$ cat src/rtl/pq_expiry_pop.sv
// Pops expired heads from the timestamp priority queue and presents them,
// along with their lateness against a free-running time base, on an event port.
module pq_expiry_pop #(
    parameter int DW      = 32,
    parameter int TW      = 16,
    parameter int POP_LAT = 1
) (
    input  logic          clk_i,
    input  logic          rst_ni,
    input  logic          en_i,
    input  logic          tick_i,
    output logic [TW-1:0] time_o,
    input  logic          peek_vld_i,
    input  logic [DW-1:0] peek_data_i,
    input  logic          pop_rdy_i,
    output logic          pop_o,
    input  logic [DW-1:0] data_i,
    output logic          evt_vld_o,
    input  logic          evt_rdy_i,
    output logic [DW-1:0] evt_data_o,
    output logic [TW-1:0] evt_lag_o
);

    typedef enum logic [1:0] {
        IDLE = 2'd0,
        WAIT = 2'd1,
        HOLD = 2'd2
    } state_t;

    localparam logic [2:0] LAT_INIT = 3'(POP_LAT);

    state_t          state_r;
    logic [2:0]      cnt_r;
    logic [TW-1:0]   time_r;
    logic            evt_vld_r;
    logic [DW-1:0]   evt_data_r;
    logic [TW-1:0]   evt_lag_r;
    logic [TW-1:0]   peek_diff_s;
    logic            expired_s;
    logic            pop_s;

    // Modular distance from a queue word's timestamp up to the time base.
    function automatic logic [TW-1:0] ts_diff(input logic [TW-1:0] now,
                                               input logic [DW-1:0] word);
        ts_diff = now - word[TW-1:0];
    endfunction

    // Expiry decision on the same-cycle peek; pop is only issued from IDLE.
    always_comb begin
        peek_diff_s = ts_diff(time_r, peek_data_i);
        expired_s   = peek_vld_i & ~peek_diff_s[TW-1];
        pop_s       = 1'b0;
        if (rst_ni && (state_r == IDLE)) begin
            pop_s = en_i & expired_s & pop_rdy_i;
        end else begin
            pop_s = 1'b0;
        end
    end

    // Free-running time base, independent of en_i.
    always_ff @(posedge clk_i or negedge rst_ni) begin
        if (!rst_ni) begin
            time_r <= '0;
        end else if (tick_i) begin
            time_r <= time_r + {{(TW-1){1'b0}}, 1'b1};
        end else begin
            time_r <= time_r;
        end
    end

    // Pop/wait/hold sequencer; lag uses the pre-increment time of the capture cycle.
    always_ff @(posedge clk_i or negedge rst_ni) begin
        if (!rst_ni) begin
            state_r    <= IDLE;
            cnt_r      <= 3'd0;
            evt_vld_r  <= 1'b0;
            evt_data_r <= '0;
            evt_lag_r  <= '0;
        end else begin
            case (state_r)
                IDLE: begin
                    if (pop_s) begin
                        cnt_r   <= LAT_INIT;
                        state_r <= WAIT;
                    end else begin
                        cnt_r   <= 3'd0;
                    end
                end
                WAIT: begin
                    if (cnt_r <= 3'd1) begin
                        cnt_r      <= 3'd0;
                        evt_data_r <= data_i;
                        evt_lag_r  <= ts_diff(time_r, data_i);
                        evt_vld_r  <= 1'b1;
                        state_r    <= HOLD;
                    end else begin
                        cnt_r <= cnt_r - 3'd1;
                    end
                end
                HOLD: begin
                    if (evt_rdy_i) begin
                        evt_vld_r <= 1'b0;
                        state_r   <= IDLE;
                    end else begin
                        evt_vld_r <= 1'b1;
                    end
                end
                default: begin
                    state_r   <= IDLE;
                    cnt_r     <= 3'd0;
                    evt_vld_r <= 1'b0;
                end
            endcase
        end
    end

    assign time_o     = time_r;
    assign pop_o      = pop_s;
    assign evt_vld_o  = evt_vld_r;
    assign evt_data_o = evt_data_r;
    assign evt_lag_o  = evt_lag_r;

endmodule

$ cat config.mk
export PLATFORM = asap7
export DESIGN_NAME = pq_expiry_pop
export DESIGN_NICKNAME = d
export VERILOG_FILES = /design/src/rtl/pq_expiry_pop.sv
export SDC_FILE = /design/constraint.sdc
export NUM_CORES = 1
export LEC_CHECK = 0
export ABC_AREA = 1
export BUFFER_PORTS_ARGS = -buffer_cell BUFx4_ASAP7_75t_R
export CAP_MARGIN = 20
export CORE_ASPECT_RATIO = 1.4
export CORE_MARGIN = 0.5
export CORE_UTILIZATION = 25
export CORNER = BC
export DETAILED_ROUTE_END_ITERATION = 6
export PLACE_DENSITY = 0.49
export SKIP_CTS_REPAIR_TIMING = 1
export SLEW_MARGIN = 20
export SYNTH_ARGS = -nofsm -noshare
export SYNTH_HDL_FRONTEND = slang
export SYNTH_SLANG_ARGS = --single-unit
export TNS_END_PERCENT = 1
$ cat constraint.sdc
# times in ps, capacitances in fF
create_clock -name clk_i -period 603 [get_ports clk_i]
set_input_delay 90.45 -clock clk_i [delete_from_list [all_inputs] [get_ports clk_i]]
set_output_delay 90.45 -clock clk_i [all_outputs]
set_load 5 [all_outputs]
==> impl_metrics.py <==
metrics = {
    "run_status": {
        "status": "finished clean",
    },
    "synth": {
        "synth.yosys.seq_area_share_pct": 40.6,
        "netlist_instances": 496,
        "synth_area_per_cell_um2": 0.132,
        "ys_ff_latch": 70,
        "yosysWarnings": 1,
        "synth_area_um2": 65.3,
        "yosysUniqueCellTypes": 34,
    },
    "power_and_ir_drop": {
        "power_frac_comb_pct": 52.6,
        "power.leakage_nw": 45.5,
        "finalPower_w": 0.000887,
        "p_clk_share_pct": 16.3,
        "seqPwrFrac_pct": 31.0,
        "powerDensity_nw_per_um2": 10400,
        "swShare_pct": 39.5,
        "peakVddDrop_mv": 1.96,
        "p_int_w": 0.000537,
        "power_switching_w": 0.000350,
    },
    "grt": {
        "grt_pass1_vias": 4471,
        "grt_start_max_net_pins": 72,
        "grt_pass1_wl_mm": 2.06,
        "grt.overflow.total": 0,
        "grt_use_total_pct": 5.58,
    },
    "die": {
        "die_w_um": 14.7,
        "coreArea_um2": 257,
        "dieArea_um2": 295,
        "initial_utilization_pct": 25.4,
        "top_level_ports": 137,
        "rows": 70,
        "fp.dieH_um": 20.1,
    },
    "clock_tree": {
        "cts_buffer_depth": 2,
        "htreeDepth": 3,
        "cts_tree": "done",
        "cts_sinks": 70,
        "cts_buffers": 9,
        "root_buffer": "BUFx4",
        "clk_pin_slew_ps": 17,
        "clock_latency_ps": 47,
    },
    "routing": {
        "vias": 4370,
        "drt_iter0_markers": 65,
        "firstDrtPassIters": 2,
        "avgRoutedWirePerCell_um": 1.54,
        "ant_nets": 0,
        "drcViolationCount": 0,
        "drt-total-wl_mm": 1.27,
        "vias_per_cell": 5.31,
    },
    "timing": {
        "skew_ps": 2.66,
        "fin_crit_sh_pct": 67.6,
        "tns_ps": 0,
        "tightest_slew_ps": 289,
        "finalSetupViolCount": 0,
        "hold_violations": 0,
        "timing.slew.headroom_pct": 9.64,
        "fin_ws_ps": 196,
        "final.min_clock_period_ps": 407,
        "rsz0062_at_grt": "false",
        "fmax_ghz": 2.45,
        "slew_violations": 0,
    },
    "setup_path": {
        "reg2reg_depth": 6,
        "startpoint": "rst_ni",
        "cp-end-kind": "output pin",
        "r2r_start": "state_r[1]",
        "reg2reg_slack_ps": 327,
        "rr_endpoint": "evt_data_o[28]",
        "crit_required_ps": 513,
        "startpoint_type": "primary input",
        "worstPathArrival_ps": 317,
        "crit_type": "in2out",
        "worstSetupEndpoint": "pop_o",
        "path_max_fanout": 71,
    },
    "placement": {
        "place_area_um2": 83.0,
        "port_buffers": 120,
        "dp_slack_ps": 255,
        "gp_congestion": 0.514,
        "place_hpwl_mm": 1.02,
    },
    "run": {
        "max_cap_viol_count": 0,
    },
    "final_layout": {
        "n_fill_cell": 1249,
        "final_common_cell": "BUFx4",
        "layout-drive-gt1-share_pct": 32.8,
        "most-common-layout-cells": "BUFx4, INVx1, NOR2x1",
        "final_nets": 750,
        "postLayoutCellArea_um2": 85.0,
        "antennaDiodeCount": 0,
        "syn_to_final_growth_pct": 30.1,
    },
    "worst_hold_path": {
        "hold_path_class": "reg2reg",
        "hold_depth": 1,
    },
}
stage by stage:
step / utilization [%] / hold slack [ps] / std cells
3_5_place_dp: 32.3 / 38.8 / 807
4_1_cts: 33.0 / 39.0 / 823
2_1_floorplan: - / 36.9 / 565
3_3_place_gp: 32.3 / 38.4 / 807
5_1_grt: 33.0 / 40.3 / 823
6_report: 33.0 / 38.4 / 823
worst min-delay path by stage:
stage | startpoint | endpoint | slack [ps]
final | evt_lag_o[10] | evt_lag_o[10] | 38
after detailed placement | evt_lag_o[10] | evt_lag_o[10] | 39
after global placement | evt_lag_o[10] | evt_lag_o[10] | 38
after global routing | evt_lag_o[10] | evt_lag_o[10] | 40
after CTS | evt_lag_o[10] | evt_lag_o[10] | 39
after floorplan | evt_lag_o[10] | evt_lag_o[10] | 37
Yosys cell counts:
library cell | instances | area, um2
INVx1 | 100 | 4.37
NOR2x1 | 75 | 6.56
DFFASRHQNx1 | 70 | 26.5
AO21x1 | 53 | 4.64
NAND2x1 | 38 | 3.32
XOR2x2 | 33 | 5.29
OAI21x1 | 22 | 2.57
AND2x2 | 15 | 1.31
AOI21x1 | 14 | 1.63
XNOR2x2 | 13 | 2.08
BUFx2 | 9 | 0.656
MAJx2 | 7 | 0.919
OA21x2 | 7 | 0.714
BUFx3 | 5 | 0.437
OR2x2 | 5 | 0.437
AND3x1 | 4 | 0.350
NAND3x1 | 3 | 0.481
XOR2x1 | 3 | 0.525
BUFx4f | 2 | 0.233
BUFx6f | 2 | 0.292
INVx2 | 2 | 0.117
OR5x1 | 2 | 0.233
AND4x1 | 1 | 0.102
AO22x1 | 1 | 0.131
AOI22x1 | 1 | 0.146
BUFx8 | 1 | 0.175
FAx1 | 1 | 0.204
INVx3 | 1 | 0.0729
NAND2x2 | 1 | 0.146
NOR3x1 | 1 | 0.160
OA22x2 | 1 | 0.146
OAI22x1 | 1 | 0.146
OR2x4 | 1 | 0.117
TIEHIx1 | 1 | 0.0437
layer usage:
layer	GRT usage, %	wire [um]
M7	0	0
M6	0	0
M5	2.61	69
M4	1.63	83
M3	12.0	671
M2	10.9	445
registers in the layout (all words and copies together) (netlist names):
signal and flops:
cnt_r 3, evt_lag_o 16, evt_vld_o 1, evt_data_o 32, state_r 2, time_o 16
area by class of cell:
class	count	area [um2]	area share, %
Multi-Input combinational cell	303	32.4	38.1
Sequential cell	70	26.5	31.2
Timing Repair Buffer	121	12.3	14.5
Inverter	103	4.56	5.37
Tap cell	140	4.08	4.80
Tie cell	70	3.06	3.60
Clock buffer	15	1.94	2.28
Clock inverter	1	0.0875	0.103
worst max-delay path, stage by stage:
cell     delay, ps
BUFx4           28
AND4x1          50
AND2x2          17
OAI21x1         13
INVx1           10
BUFx4           22
logic make-up after synthesis:
| kind of cell | count (synthesis) | share of synthesized area, % |
|---|---|---|
| and+or+nand+nor | 146 | 20.3 |
| buffers and inverters | 122 | 9.73 |
| AOI/OAI and AO/OA | 100 | 15.5 |
| DFF | 70 | 40.6 |
| xor gates and xnor gates | 49 | 12.1 |
| adders and majority gates | 8 | 1.72 |
| other | 1 | 0.0670 |
power groups by stage:
stage | clock (W) | sequential, W | combinational, W
2_1_floorplan | 0 | 0.000256 | 0.000374
3_3_place_gp | 0 | 0.000279 | 0.000469
3_5_place_dp | 0 | 0.000280 | 0.000471
4_1_cts | 0.000149 | 0.000276 | 0.000472
5_1_grt | 0.000155 | 0.000280 | 0.000488
6_report | 0.000145 | 0.000275 | 0.000467
No activity file was read; power rests on OpenSTA's default activity.
